<file path="config.mk">
export PLATFORM = ihp-sg13g2
export DESIGN_NAME = mem_access
export DESIGN_NICKNAME = d
export VERILOG_FILES = /design/src/rtl/mem_access.sv
export SDC_FILE = /design/constraint.sdc
export NUM_CORES = 1
export LEC_CHECK = 0
export ABC_CLOCK_PERIOD_IN_PS = 1400
export BUFFER_PORTS_ARGS = -buffer_cell sg13g2_buf_1
export CAP_MARGIN = 20
export CORE_MARGIN = 25
export CORE_UTILIZATION = 51
export CTS_CLUSTER_SIZE = 8
export DETAILED_ROUTE_END_ITERATION = 10
export GPL_TIMING_DRIVEN = 0
export HOLD_SLACK_MARGIN = 0.08
export PLACE_DENSITY = 0.92
export SYNTH_ARGS = -nofsm -noshare
export SYNTH_HDL_FRONTEND = slang
export SYNTH_SLANG_ARGS = --single-unit
</file>
<file path="constraint.sdc">
create_clock -name clock -period 1.4 [get_ports clock]
set_input_delay 0.21 -clock clock [delete_from_list [all_inputs] [get_ports clock]]
set_output_delay 0.21 -clock clock [all_outputs]
set_load 0.05 [all_outputs]
</file>
<file path="src/rtl/mem_access.sv">
// Data-memory access stage: runs a req/ack transaction to a variable-latency data memory,
// formats load data and stalls the upstream pipeline while an access is outstanding.
module mem_access #(
  parameter int unsigned TIMEOUT = 255,
  parameter int unsigned CNT_W   = 8
) (
  input  logic        clock,
  input  logic        reset,
  input  logic        MemRead,
  input  logic        MemWrite,
  input  logic [1:0]  Mem_size,
  input  logic        Mem_unsigned,
  input  logic [31:0] Address,
  input  logic [31:0] Write_data,
  output logic        stall,
  output logic [31:0] Read_data,
  output logic        align_fault,
  output logic        timeout,
  output logic        dmem_req,
  output logic        dmem_we,
  output logic [31:0] dmem_addr,
  output logic [31:0] dmem_wdata,
  output logic [3:0]  dmem_be,
  input  logic [31:0] dmem_rdata,
  input  logic        dmem_ack
);

  typedef enum logic [1:0] {
    ST_IDLE = 2'b00,
    ST_WAIT = 2'b01,
    ST_DONE = 2'b10
  } state_t;

  localparam bit               TO_EN     = (TIMEOUT != 32'd0);
  localparam int unsigned      TO_LAST_I = TO_EN ? (TIMEOUT - 32'd1) : 32'd0;
  localparam logic [CNT_W-1:0] TO_LAST   = CNT_W'(TO_LAST_I);

  state_t           state_r;
  state_t           state_s;
  logic [CNT_W-1:0] cnt_r;
  logic             ld_r;
  logic [1:0]       ld_size_r;
  logic [1:0]       ld_lane_r;
  logic             ld_uns_r;
  logic             access_s;
  logic             misaligned_s;
  logic             issue_s;
  logic             timeout_hit_s;
  logic [3:0]       be_s;
  logic [31:0]      wdata_s;

  // Select the addressed byte/halfword lane and extend it to 32 bits.
  function automatic logic [31:0] fmt_load(input logic [31:0] rdata, input logic [1:0] size,
                                           input logic [1:0] lane, input logic uns);
    logic [7:0]  b;
    logic [15:0] h;
    logic [31:0] r;
    case (lane)
      2'b00:   b = rdata[7:0];
      2'b01:   b = rdata[15:8];
      2'b10:   b = rdata[23:16];
      default: b = rdata[31:24];
    endcase
    h = lane[1] ? rdata[31:16] : rdata[15:0];
    case (size)
      2'b00:   r = uns ? {24'h000000, b} : {{24{b[7]}}, b};
      2'b01:   r = uns ? {16'h0000, h} : {{16{h[15]}}, h};
      default: r = rdata;
    endcase
    return r;
  endfunction

  // Request decode: alignment check, byte enables and lane-replicated store data.
  always_comb begin
    access_s      = MemRead | MemWrite;
    timeout_hit_s = TO_EN && (cnt_r == TO_LAST);
    case (Mem_size)
      2'b00: begin
        misaligned_s = 1'b0;
        be_s         = 4'b0001 << Address[1:0];
        wdata_s      = {4{Write_data[7:0]}};
      end
      2'b01: begin
        misaligned_s = Address[0];
        be_s         = Address[1] ? 4'b1100 : 4'b0011;
        wdata_s      = {2{Write_data[15:0]}};
      end
      2'b10: begin
        misaligned_s = |Address[1:0];
        be_s         = 4'b1111;
        wdata_s      = Write_data;
      end
      default: begin
        misaligned_s = 1'b1;
        be_s         = 4'b0000;
        wdata_s      = 32'h0000_0000;
      end
    endcase
    issue_s = access_s & ~misaligned_s;
  end

  // State register.
  always_ff @(posedge clock or negedge reset) begin
    if (!reset) begin
      state_r <= ST_IDLE;
    end else begin
      state_r <= state_s;
    end
  end

  // Next-state logic; DONE never re-issues the instruction still sitting in EX/MEM.
  always_comb begin
    state_s = state_r;
    case (state_r)
      ST_IDLE: begin
        if (issue_s) state_s = ST_WAIT;
        else         state_s = ST_IDLE;
      end
      ST_WAIT: begin
        if (dmem_ack || timeout_hit_s) state_s = ST_DONE;
        else                           state_s = ST_WAIT;
      end
      ST_DONE: state_s = ST_IDLE;
      default: state_s = ST_IDLE;
    endcase
  end

  // Combinational outputs, forced low while reset is asserted.
  always_comb begin
    stall       = 1'b0;
    align_fault = 1'b0;
    if (!reset) begin
      stall       = 1'b0;
      align_fault = 1'b0;
    end else begin
      case (state_r)
        ST_IDLE: begin
          stall       = issue_s;
          align_fault = access_s & misaligned_s;
        end
        ST_WAIT: stall = 1'b1;
        default: begin
          stall       = 1'b0;
          align_fault = 1'b0;
        end
      endcase
    end
  end

  // Memory interface, wait counter and load-result registers.
  always_ff @(posedge clock or negedge reset) begin
    if (!reset) begin
      dmem_req   <= 1'b0;
      dmem_we    <= 1'b0;
      dmem_addr  <= 32'h0000_0000;
      dmem_wdata <= 32'h0000_0000;
      dmem_be    <= 4'b0000;
      Read_data  <= 32'h0000_0000;
      timeout    <= 1'b0;
      cnt_r      <= '0;
      ld_r       <= 1'b0;
      ld_size_r  <= 2'b00;
      ld_lane_r  <= 2'b00;
      ld_uns_r   <= 1'b0;
    end else begin
      timeout <= 1'b0;
      case (state_r)
        ST_IDLE: begin
          if (issue_s) begin
            dmem_req   <= 1'b1;
            dmem_we    <= MemWrite;
            dmem_addr  <= {Address[31:2], 2'b00};
            dmem_wdata <= wdata_s;
            dmem_be    <= be_s;
            cnt_r      <= '0;
            ld_r       <= ~MemWrite;
            ld_size_r  <= Mem_size;
            ld_lane_r  <= Address[1:0];
            ld_uns_r   <= Mem_unsigned;
          end
        end
        ST_WAIT: begin
          if (dmem_ack) begin
            dmem_req <= 1'b0;
            if (ld_r) Read_data <= fmt_load(dmem_rdata, ld_size_r, ld_lane_r, ld_uns_r);
          end else if (timeout_hit_s) begin
            dmem_req <= 1'b0;
            timeout  <= 1'b1;
            if (ld_r) Read_data <= 32'h0000_0000;
          end else begin
            cnt_r <= cnt_r + CNT_W'(1);
          end
        end
        default: begin
          cnt_r <= cnt_r;
        end
      endcase
    end
  end

endmodule

</file>
==> results of run 1 <==
metal layers:
layer	vias up	share of wire, %	track usage [%]
Metal3	368	43	17.4
Metal1	2746	-	-
Metal4	17	7.6	0.675
Metal5	-	0.49	0
Metal2	2775	49	29.5
how the worst min path moves through the flow:
| stage | endpoint | cells after the start | slack [ns] |
|---|---|---|---|
| 6_report | Read_data[6]$_DFFE_PN0P_ | 3 | 0.1 |
| 5_1_grt | Read_data[19]$_DFFE_PN0P_ | 3 | 0.08 |
| 4_1_cts | Read_data[1]$_DFFE_PN0P_ | 3 | 0.08 |
| 3_5_place_dp | Read_data[2]$_DFFE_PN0P_ | 2 | 0.27 |
| 3_3_place_gp | dmem_wdata[5]$_DFFE_PN0P_ | 2 | 0.27 |
| 2_1_floorplan | cnt_r[5]$_DFFE_PN0P_ | 2 | 0.28 |
state kept, by name, indices dropped and copies added, names as in the netlist:
name and flops:
Read_data 32, cnt_r 8, dmem_addr 30, dmem_be 4
dmem_req 1, dmem_wdata 32, dmem_we 1, ld_lane_r 2
ld_r 1, ld_size_r 2, ld_uns_r 1, state_r 2
timeout 1
cells in the final DEF (no fill, tap or decap), drive strengths merged:
cell	synthesis	final
nor4	3	3
and2	4	4
or2	2	2
buf	40	350
nor2b	20	20
dlygate4sd3	0	58
xor2	1	1
a21oi	59	59
a21o	17	17
nand3b	2	2
o21ai	66	66
nand2	57	57
nand2b	5	5
and3	1	1
nand3	3	3
or4	1	1
nand4	2	2
a221oi	16	16
nor3	11	11
dfrbpq	117	117
inv	30	41
a22oi	13	13
tielo	1	2
nor2	18	18
mux2	53	53
worst max-delay path: stages (launching register included):
cell             delay [ns]
sg13g2_dfrbpq_2        0.20
sg13g2_nor2b_2         0.15
sg13g2_nand3_1         0.10
sg13g2_buf_4           0.10
sg13g2_buf_4           0.09
sg13g2_nor4_2          0.22
sg13g2_buf_8           0.14
sg13g2_buf_4           0.11
sg13g2_a221oi_1        0.06
sg13g2_inv_1           0.07
per-stage QoR:
step	cells	utilization, %	cell area (µm²)
floorplan	543	-	10100
global placement	747	60.8	11600
detailed placement	797	62.7	11900
CTS	918	76.3	14500
global route	922	76.8	14600
finish	922	76.8	14600
power groups by stage:
stage | logic [mW] | clock network [mW] | registers, mW
floorplan | 1.40 | 0 | 8.63
global placement | 4.47 | 0 | 6.80
detailed placement | 4.66 | 0 | 6.79
CTS | 4.80 | 4.73 | 6.79
global route | 5.19 | 4.93 | 6.92
finish | 4.89 | 4.76 | 6.83
cells by family (layout without fill, tap and decap cells):
logic type	Yosys count	after routing	share of synthesized area (%)
buffers and inverters	70	449	5.39
multiplexers	53	53	9.56
XOR/XNOR	1	1	0.144
AND/OR/NAND/NOR	129	129	10.7
other	1	2	0.0722
AO/OA/AOI/OAI	171	171	17.1
flip-flops	117	117	57.0
what timing repair did:
| action | 4_1_cts | 5_1_grt |
|---|---|---|
| endpoints found under the setup margin | 33 | 35 |
| setup buffers | 3 | 5 |
| resized for setup | 13 | 16 |
| pin swaps | 4 | 6 |
| gates cloned | 0 | 0 |
| hold endpoints to repair | 57 | 0 |
| hold buffers | 58 | 0 |
final cells by class:
class                      count  area [µm²]
multi-input combinational    354        3810
clock buffer                  49        1500
clock inverter                11        59.9
sequential                   117        5740
fill                         691        4420
buffer                        39         383
tie                            2        14.5
timing repair buffer         320        2910
inverter                      30         165
==> reports/summary.log, run 1 <==
[clock_tree] source-to-sink clock delay at the later pin of the worst-skew pair 0.36 ns
[power] switching power as a share of total power 32.4%
[clock_tree] number of buffers on the longest clock path 3
[yosys] number of standard cells after synthesis 542
[yosys] Top FF cell, synth sg13g2_dfrbpq_1
[clock_tree] number of buffers added by the clock tree synthesis step 49
[power] Flop pwr share 41.4%
[power] Internal Power 11.1 mW
[yosys] sequential area share after synthesis 57.0%
[floorplan] width of the die 190 µm
[timing] pins over their fanout limit 1
[route] Iteration-0 DRC Markers 578
[power] overall power consumption 16.5 mW
[power] part of the total power dissipated in combinational logic 29.7%
[power] P_sw 5.35 mW
[floorplan] placeable core area 19000 µm²
[global_route] remaining global-route overflow 0
[yosys] cell types occupying the most area after synthesis sg13g2_dfrbpq_1 (57%), sg13g2_mux2_1 (9.6%), sg13g2_o21ai_1 (6.0%)
[timing] fin crit period 1.36 ns
[global_route] via count of the first global-routing pass 5832
[timing] Final Max Slew Viols 0
[min_path] classification of the worst-slack hold path in -> reg
[floorplan] starting utilization of the core area 52.9%
[route] via count 5906
[clock_tree] # H-tree levels 5
[power] maximum resistive drop on vdd 15.4 mV
[timing] maximum clock frequency 734 MHz
[setup_path] worst-path maximum fanout 8
[floorplan] number of placed I/O pins 209
[timing] unrepaired setup endpoints after global routing false
[place] total of buffers placed on input and output ports 204
[yosys] unique cell type count in the Yosys netlist 31
[yosys] top-area cell type share of the netlist area 57.0%
[min_path] Hold Path Origin dmem_rdata[6]
[power] fraction of power consumed by the clock network 28.9%
[setup_path] origin of the critical flop-to-flop path state_r[0]$_DFF_PN0_
[yosys] Mapped Avg Cell Area 18.6 µm²
[route] post-DR wirelength/cell 34.6 µm
[floorplan] row cnt 36
[timing] min setup slack post-route 0.0371 ns
[timing] skew final 0.00805 ns
[timing] summed negative setup slack over all endpoints 0 ns
[global_route] antenna violations before repair 0
[global_route] first-pass GRT wire length 46400 µm
[power] P_leak 425 nW
[clock_tree] Clock Root Buffer sg13g2_buf_8
[setup_path] Worst setup SP type flop
[route] routed via count divided by cell count 6.41
[setup_path] R2R setup slack 0.04 ns
[yosys] Yosys warning total 1
[outcome] violated checks fanout limit
[setup_path] worst path arrival time 1.60 ns
[route] WL Metal2 15500 µm
[timing] Final period util 97.4%
[finish] diode count 0
[clock_tree] total clock sinks 117
[timing] Worst Tran Pin Value 0.400 ns
[clock_tree] clk slew on worst S/H paths 0.02 ns
[setup_path] timing endpoint of the critical path Read_data[16]$_DFFE_PN0P_
[place] global placement routability congestion 0.605
[finish] signed area change from the synthesized netlist to the final layout 45.0%
[setup_path] crit path kind reg -> reg
[yosys] most numerous cell in the Yosys netlist sg13g2_dfrbpq_1
[setup_path] WP data required 1.63 ns
[place] post-detail-place hpwl 22100 µm
[yosys] Synth Register Bits 117
[yosys] library cell occupying the most area in the post-synthesis netlist sg13g2_dfrbpq_1
[finish] Final nets 1017
[global_route] maximum number of pins on one net before global-route repair 17
[setup_path] Worst Reg2Reg Path Length in Cells 9
[place] Placement Setup Slack -0.394 ns
[setup_path] Critical Path End Type flop
[setup_path] Reg2Reg Capture Point Read_data[16]$_DFFE_PN0P_
[timing] normalized max-slew margin 84.0%
[timing] number of endpoints with negative hold slack in the final report 0
[route] remaining design rule violation count 0
[run] number of max-cap violations 0
[floorplan] Die Outline Area 36300 µm²
[route] first drt pass iteration count 5
[timing] worst hold slack across all endpoints 0.0957 ns
[route] Antenna Violating Nets Remaining 0
[timing] number of failing setup endpoints in the final timing report 0
[global_route] Total GRT Usage 11.5%
[yosys] list of most frequent post-synthesis cells sg13g2_dfrbpq_1 (117), sg13g2_o21ai_1 (66), sg13g2_a21oi_1 (59), sg13g2_nand2_1 (57), sg13g2_mux2_1 (53)
[floorplan] overall die height 190 µm
[route] Metal3 layer wire length in the routed design 13800 µm
[yosys] post-synth design cell area 10100 µm²
[route] drt total wl 31900 µm
[route] wire length on Metal4 2430 µm
[floorplan] number of well taps 0
[setup_path] worst setup path startpoint state_r[0]$_DFF_PN0_
[finish] share of final-layout standard cells stronger than drive strength 1 11.0%
[outcome] status complete, but fails checks
[power] power density over the cells 1130 nW/µm²
[clock_tree] TritonCTS clock tree done
(Power assumes the default switching activity.)
==> run 2, diff against run 1 <==
- ABC_AREA: unset -> 1
- BUFFER_PORTS_ARGS: -buffer_cell sg13g2_buf_1 -> -buffer_cell sg13g2_buf_2
- CORE_UTILIZATION: 51 -> 52
==> reports/summary.log, run 2 <==
[setup_path] Top Family by Delay on Critical Path buffers and inverters
[setup_path] slowest stage cell, crit path sg13g2_o21ai_1
[global_route] fraction of Metal2 tracks used by global routing 33.7%
[outcome] violated checks fanout limit
[finish] Layout Cells excl Fill 1081
[setup_path] delay of the slowest critical-path stage 0.19 ns
[setup_path] worst path arrival time 1.56 ns
[finish] Util after Layout 78.5%
[timing] fin crit period 1.36 ns
[clock_tree] Clock Root Buffer sg13g2_buf_8
[route] Iteration-0 DRC Markers 934
[yosys] Top FF cell, synth sg13g2_dfrbpq_1
[global_route] Global Route Metal4 Usage 1.95%
[clock_tree] TritonCTS clock tree done
[min_path] classification of the worst-slack hold path in -> async
[power] maximum resistive drop on vdd 29.1 mV
[timing] number of endpoints with negative hold slack in the final report 0
[route] routed via count divided by cell count 6.46
[setup_path] crit path kind in -> reg
[route] Metal3 layer wire length in the routed design 16300 µm
[setup_path] crit path buf inv count 8
[timing] normalized max-slew margin 88.5%
[setup_path] worst-path maximum fanout 8
[yosys] list of most frequent post-synthesis cells sg13g2_nand2_1 (223), sg13g2_dfrbpq_1 (117), sg13g2_o21ai_1 (92), sg13g2_inv_1 (57), sg13g2_a22oi_1 (28)
[power] power density over the cells 1050 nW/µm²
[yosys] unique cell type count in the Yosys netlist 29
[finish] area of all sequential standard cells 5730 µm²
[place] placed cells 953
[setup_path] WP data required 1.61 ns
[setup_path] cell seen most often among critical-path stages sg13g2_buf_4
[yosys] number of standard cells after synthesis 685
[route] Antenna Violating Nets Remaining 0
[floorplan] number of well taps 0
[route] remaining design rule violation count 0
[clock_tree] source-to-sink clock delay at the later pin of the worst-skew pair 0.36 ns
[finish] Final nets 1176
[clock_tree] total clock sinks 117
[yosys] library cell occupying the most area in the post-synthesis netlist sg13g2_dfrbpq_1
[route] drt total wl 38300 µm
[global_route] remaining global-route overflow 0
[global_route] maximum number of pins on one net before global-route repair 17
[place] post-detail-place hpwl 23700 µm
[floorplan] starting utilization of the core area 53.2%
[place] global placement routability congestion 0.617
[timing] Worst Tran Pin Value 0.288 ns
[route] wire length on Metal4 4540 µm
[route] post-DR wirelength/cell 35.4 µm
[finish] Fillers 695
[clock_tree] clk slew on worst S/H paths 0.03 ns
[global_route] Most Used Layer, Global Route Metal2
[clock_tree] # H-tree levels 5
[timing] skew final 0.00945 ns
[finish] multi-input logic area 3970 µm²
[finish] signed area change from the synthesized netlist to the final layout 47.5%
[global_route] first-pass GRT wire length 54700 µm
[timing] number of failing setup endpoints in the final timing report 0
[yosys] sequential area share after synthesis 54.4%
[clock_tree] number of buffers on the longest clock path 3
[global_route] via count of the first global-routing pass 6741
[yosys] Mapped Avg Cell Area 15.4 µm²
[floorplan] row cnt 37
[yosys] most numerous cell in the Yosys netlist sg13g2_nand2_1
[yosys] Synth Register Bits 117
[yosys] Yosys warning total 1
[floorplan] number of placed I/O pins 209
[yosys] post-synth design cell area 10500 µm²
[floorplan] placeable core area 19800 µm²
[timing] maximum clock frequency 738 MHz
[power] P_leak 437 nW
[floorplan] width of the die 192 µm
[clock_tree] number of buffers added by the clock tree synthesis step 49
[route] via count 6983
[floorplan] overall die height 192 µm
[yosys] top-area cell type share of the netlist area 54.4%
[place] total of buffers placed on input and output ports 206
[setup_path] critical path, cell by cell buf_2 -> inv_2 -> nand2_2 -> buf_4 -> a21oi_2 -> nand3_1 -> buf_1 -> buf_4 -> buf_4 -> buf_4 -> buf_1 -> o21ai_1
[global_route] Metal3 Track Usage GR 20.4%
[finish] share of final-layout standard cells stronger than drive strength 1 31.5%
[global_route] Total GRT Usage 13.6%
[timing] min setup slack post-route 0.0445 ns
[global_route] antenna violations before repair 0
[outcome] status complete, but fails checks
[setup_path] Worst setup SP type primary input
[finish] diode count 0
[floorplan] Die Outline Area 37000 µm²
[place] Placement Setup Slack -0.435 ns
[timing] pins over their fanout limit 1
[route] WL Metal2 17300 µm
[route] first drt pass iteration count 5
[run] number of max-cap violations 0
[timing] summed negative setup slack over all endpoints 0 ns
[timing] Final Max Slew Viols 0
[yosys] cell types occupying the most area after synthesis sg13g2_dfrbpq_1 (54%), sg13g2_nand2_1 (15%), sg13g2_o21ai_1 (7.9%)
[finish] most common cell after layout, fill and taps aside sg13g2_buf_2
[timing] Final period util 96.8%
[power] overall power consumption 16.4 mW
[finish] top flop regs Read_data x32, dmem_wdata x32, dmem_addr x30
[setup_path] Critical Path End Type flop
[finish] top library cells by usage in the layout, fill and taps aside sg13g2_buf_2 (230), sg13g2_nand2_1 (222), sg13g2_dfrbpq_1 (117), sg13g2_o21ai_1 (92), sg13g2_inv_1 (68)
[run 2: changes by cell type after synthesis, moves of 8 or more]
| cell | before | now |
|---|---|---|
| sg13g2_mux2_1 | 53 | 0 |
| sg13g2_buf_4 | 5 | 18 |
| sg13g2_a21oi_1 | 59 | 15 |
| sg13g2_a22oi_1 | 13 | 28 |
| sg13g2_a221oi_1 | 16 | 8 |
| sg13g2_nand3_1 | 3 | 27 |
| sg13g2_inv_1 | 29 | 57 |
| sg13g2_nand2_1 | 57 | 223 |
| sg13g2_a21o_1 | 17 | 1 |
| sg13g2_o21ai_1 | 66 | 92 |
| sg13g2_buf_2 | 19 | 7 |
| sg13g2_nor2b_1 | 19 | 11 |
| sg13g2_nand2_2 | 0 | 24 |
[run 2: final cells by class]
| class | count | area share, % |
|---|---|---|
| plain buffers | 40 | 3.24 |
| clock buffers | 49 | 9.68 |
| clock inverters | 11 | 0.385 |
| inverters | 60 | 2.16 |
| multi-input cells | 467 | 25.5 |
| flip-flops and latches | 117 | 36.9 |
| tie cells | 2 | 0.0934 |
| repair buffers | 335 | 22.1 |
[run 2: per-layer routing]
| metal | part of all wire, % | vias up |
|---|---|---|
| Metal1 | - | 3109 |
| Metal2 | 45 | 3221 |
| Metal3 | 43 | 632 |
| Metal5 | 0.32 | - |
| Metal4 | 12 | 21 |
[run 2: metrics by stage]
step	hold WS [ns]	instance area, µm²
floorplan	0.269	10500
global placement	0.274	12400
detailed placement	0.278	12900
CTS	0.0854	15400
global route	0.0966	15500
finish	0.108	15500
[run 2: cell families after synthesis]
| family | Yosys count | synth area share [%] |
|---|---|---|
| flip-flops | 117 | 54.4 |
| other | 1 | 0.0689 |
| AND/OR/NAND/NOR | 322 | 24.1 |
| AO/OA/AOI/OAI | 145 | 13.5 |
| buffers and inverters | 100 | 7.97 |
[run 2: where the power goes]
group | internal [mW] | switching [mW]
Sequential | 6.08 | 0.488
Clock | 3.41 | 1.47
Combinational | 1.50 | 3.43
Total | 11.0 | 5.40
[run 2: worst paths after layout]
kind / from / endpoint / slack, ns / depth (start not counted)
max in group asynchronous: reset / dmem_addr[3]$_DFFE_PN0P_ / 0.55 / 4
max: Mem_size[1] / dmem_wdata[12]$_DFFE_PN0P_ / 0.04 / 12
max reg2reg: ld_size_r[1]$_DFFE_PN0P_ / Read_data[15]$_DFFE_PN0P_ / 0.05 / 12
min: reset / ld_size_r[0]$_DFFE_PN0P_ / 0.11 / 1
min reg2reg: Read_data[11]$_DFFE_PN0P_ / Read_data[11]$_DFFE_PN0P_ / 0.28 / 2
min in group clock: Write_data[29] / dmem_wdata[29]$_DFFE_PN0P_ / 0.12 / 3
[run 2: timing repair]
| action | in CTS | in global routing |
|---|---|---|
| hold endpoints to repair | 57 | 0 |
| setup buffers | 1 | 10 |
| pin swaps | 2 | 4 |
| endpoints found under the setup margin | 44 | 95 |
| gates resized for setup | 11 | 24 |
| hold buffers | 58 | 0 |
==> run 3, diff against run 2 <==
- ABC_AREA: 1 -> unset
- CORE_UTILIZATION: 52 -> 51
==> reports/summary.log, run 3 (synthesis results as in run 1) <==
[finish] Final nets 1033
[route] drt total wl 33700 µm
[route] first drt pass iteration count 5
[global_route] first-pass GRT wire length 47000 µm
[clock_tree] source-to-sink clock delay at the later pin of the worst-skew pair 0.36 ns
[finish] share of final-layout standard cells stronger than drive strength 1 32.4%
[setup_path] origin of the critical flop-to-flop path state_r[0]$_DFF_PN0_
[min_path] classification of the worst-slack hold path in -> reg
[global_route] remaining global-route overflow 0
[global_route] maximum number of pins on one net before global-route repair 17
[setup_path] Critical Path End Type flop
[setup_path] R2R setup slack 0.04 ns
[place] total of buffers placed on input and output ports 204
[route] top routing layer used Metal5
[floorplan] overall die height 190 µm
[timing] Worst Tran Pin Value 0.397 ns
[power] power density over the cells 1110 nW/µm²
[floorplan] row cnt 36
[route] WL Metal2 17100 µm
[timing] unrepaired setup endpoints after global routing true
[finish] diode count 0
[clock_tree] Clock Root Buffer sg13g2_buf_8
[global_route] via count of the first global-routing pass 5910
[timing] skew final 0.00694 ns
[place] post-detail-place hpwl 22300 µm
[route] wire length on Metal4 2430 µm
[timing] min setup slack post-route 0.0414 ns
[setup_path] crit path buf inv count 7
[route] routed via count divided by cell count 6.49
[clock_tree] number of buffers added by the clock tree synthesis step 49
[setup_path] worst path arrival time 1.60 ns
[clock_tree] TritonCTS clock tree done
[power] P_leak 407 nW
[place] global placement routability congestion 0.614
[clock_tree] clk slew on worst S/H paths 0.02 ns
[setup_path] delay of the slowest critical-path stage 0.19 ns
[finish] signed area change from the synthesized netlist to the final layout 51.0%
[floorplan] Die Outline Area 36300 µm²
[route] Iteration-0 DRC Markers 536
[setup_path] Crit path depth 11
[global_route] Total GRT Usage 11.7%
[setup_path] critical path, cell by cell nor2b_2 -> buf_2 -> nand3_1 -> buf_4 -> buf_8 -> nor4_2 -> buf_2 -> buf_8 -> buf_1 -> a221oi_1 -> inv_1
[route] Metal3 layer wire length in the routed design 13800 µm
[setup_path] Worst Reg2Reg Path Length in Cells 11
[power] overall power consumption 16.9 mW
[setup_path] Worst setup SP type flop
[setup_path] WP data required 1.64 ns
[route] post-DR wirelength/cell 35.9 µm
[floorplan] number of well taps 0
[clock_tree] number of buffers on the longest clock path 3
[setup_path] Top Family by Delay on Critical Path buffers and inverters
[floorplan] number of placed I/O pins 209
[timing] summed negative setup slack over all endpoints 0 ns
[global_route] antenna violations before repair 0
[finish] Util after Layout 79.9%
[outcome] status complete, but fails checks
[timing] maximum clock frequency 736 MHz
[setup_path] worst setup path startpoint state_r[0]$_DFF_PN0_
[place] Placement Setup Slack -0.331 ns
[timing] normalized max-slew margin 84.2%
[setup_path] timing endpoint of the critical path Read_data[31]$_DFFE_PN0P_
[finish] top library cells by usage in the layout, fill and taps aside sg13g2_buf_2 (234), sg13g2_dfrbpq_1 (116), sg13g2_dlygate4sd3_1 (67), sg13g2_o21ai_1 (66), sg13g2_buf_1 (63)
[finish] most common cell after layout, fill and taps aside sg13g2_buf_2
[clock_tree] total clock sinks 117
[clock_tree] # H-tree levels 5
[setup_path] Reg2Reg Capture Point Read_data[31]$_DFFE_PN0P_
[setup_path] crit path kind reg -> reg
[route] via count 6090
[route] remaining design rule violation count 0
[timing] pins over their fanout limit 1
[timing] fin crit period 1.36 ns
[timing] Final Max Slew Viols 0
[floorplan] starting utilization of the core area 52.9%
[timing] number of endpoints with negative hold slack in the final report 0
[outcome] violated checks fanout limit
[power] maximum resistive drop on vdd 35.1 mV
[route] Antenna Violating Nets Remaining 0
[timing] number of failing setup endpoints in the final timing report 0
[setup_path] worst-path maximum fanout 4
[finish] top flop regs Read_data x32, dmem_wdata x32, dmem_addr x30
[run] number of max-cap violations 0
[floorplan] placeable core area 19000 µm²
[timing] Final period util 97.0%
[floorplan] width of the die 190 µm
[setup_path] slowest stage cell, crit path sg13g2_dfrbpq_2
==> run 3: cell count changes in the layout (fill, tap and decap cells not counted), moves of 24 or more <==
cell | before | now
sg13g2_nand2_1 | 222 | 57
sg13g2_inv_1 | 68 | 40
sg13g2_nand3_1 | 27 | 3
sg13g2_a21oi_1 | 15 | 58
sg13g2_mux2_1 | 0 | 53
sg13g2_o21ai_1 | 92 | 66
sg13g2_nand2_2 | 25 | 0
==> run 3: worst min path at each step <==
stage	from	endpoint	slack [ns]	depth (start not counted)
CTS	dmem_rdata[6]	Read_data[6]$_DFFE_PN0P_	0.08	3
detailed placement	dmem_wdata[5]$_DFFE_PN0P_	dmem_wdata[5]$_DFFE_PN0P_	0.28	2
global route	dmem_rdata[6]	Read_data[6]$_DFFE_PN0P_	0.08	3
global placement	dmem_wdata[17]$_DFFE_PN0P_	dmem_wdata[17]$_DFFE_PN0P_	0.27	2
floorplan	cnt_r[5]$_DFFE_PN0P_	cnt_r[5]$_DFFE_PN0P_	0.28	2
finish	Address[1]	ld_lane_r[1]$_DFFE_PN0P_	0.1	2
==> run 3: area by class of cell <==
cell class                 instances  area [µm²]
buffer                            40         383
clock buffer                      49        1500
inverter                          30         165
fill                             653        3820
clock inverter                    11        59.9
timing repair buffer             335        3510
tie                                2        14.5
sequential                       117        5730
multi-input combinational        354        3820
==> run 3: repair_timing <==
item,4_1_cts,5_1_grt
setup endpoints to repair,36,57
setup buffers,5,10
resized for setup,8,20
pin swaps,2,9
hold endpoints to repair,67,1
hold buffers,66,1
==> run 3: worst register-to-register path: cells and delay by family (launching register included) <==
kind            cells  stage delay [ns]
simple gates        3             0.37
flops               1             0.19
compound gates      1             0.05
buf+inv             7             0.62
==> run 3: routing by layer <==
metal   up-vias  GRT usage (%)
Metal5        -          0.377
Metal3      398           17.1
Metal4       19          0.429
Metal2     2896           30.4
Metal1     2777              -
==> run 3: power breakdown <==
group          total [mW]  internal, mW  switching [mW]
Sequential           6.86          6.32           0.535
Combinational        5.25          1.72            3.53
Clock                4.80          3.40            1.40
Total                16.9          11.4            5.46
==> run 3: through the flow <==
step / cell area [µm²] / hold WS (ns) / instances
final: 15200 / 0.0988 / 938
after global routing: 15200 / 0.0829 / 938
after CTS: 15000 / 0.0833 / 927
after detailed placement: 12300 / 0.277 / 796
after global placement: 11900 / 0.272 / 747
after floorplan: 10100 / 0.278 / 543
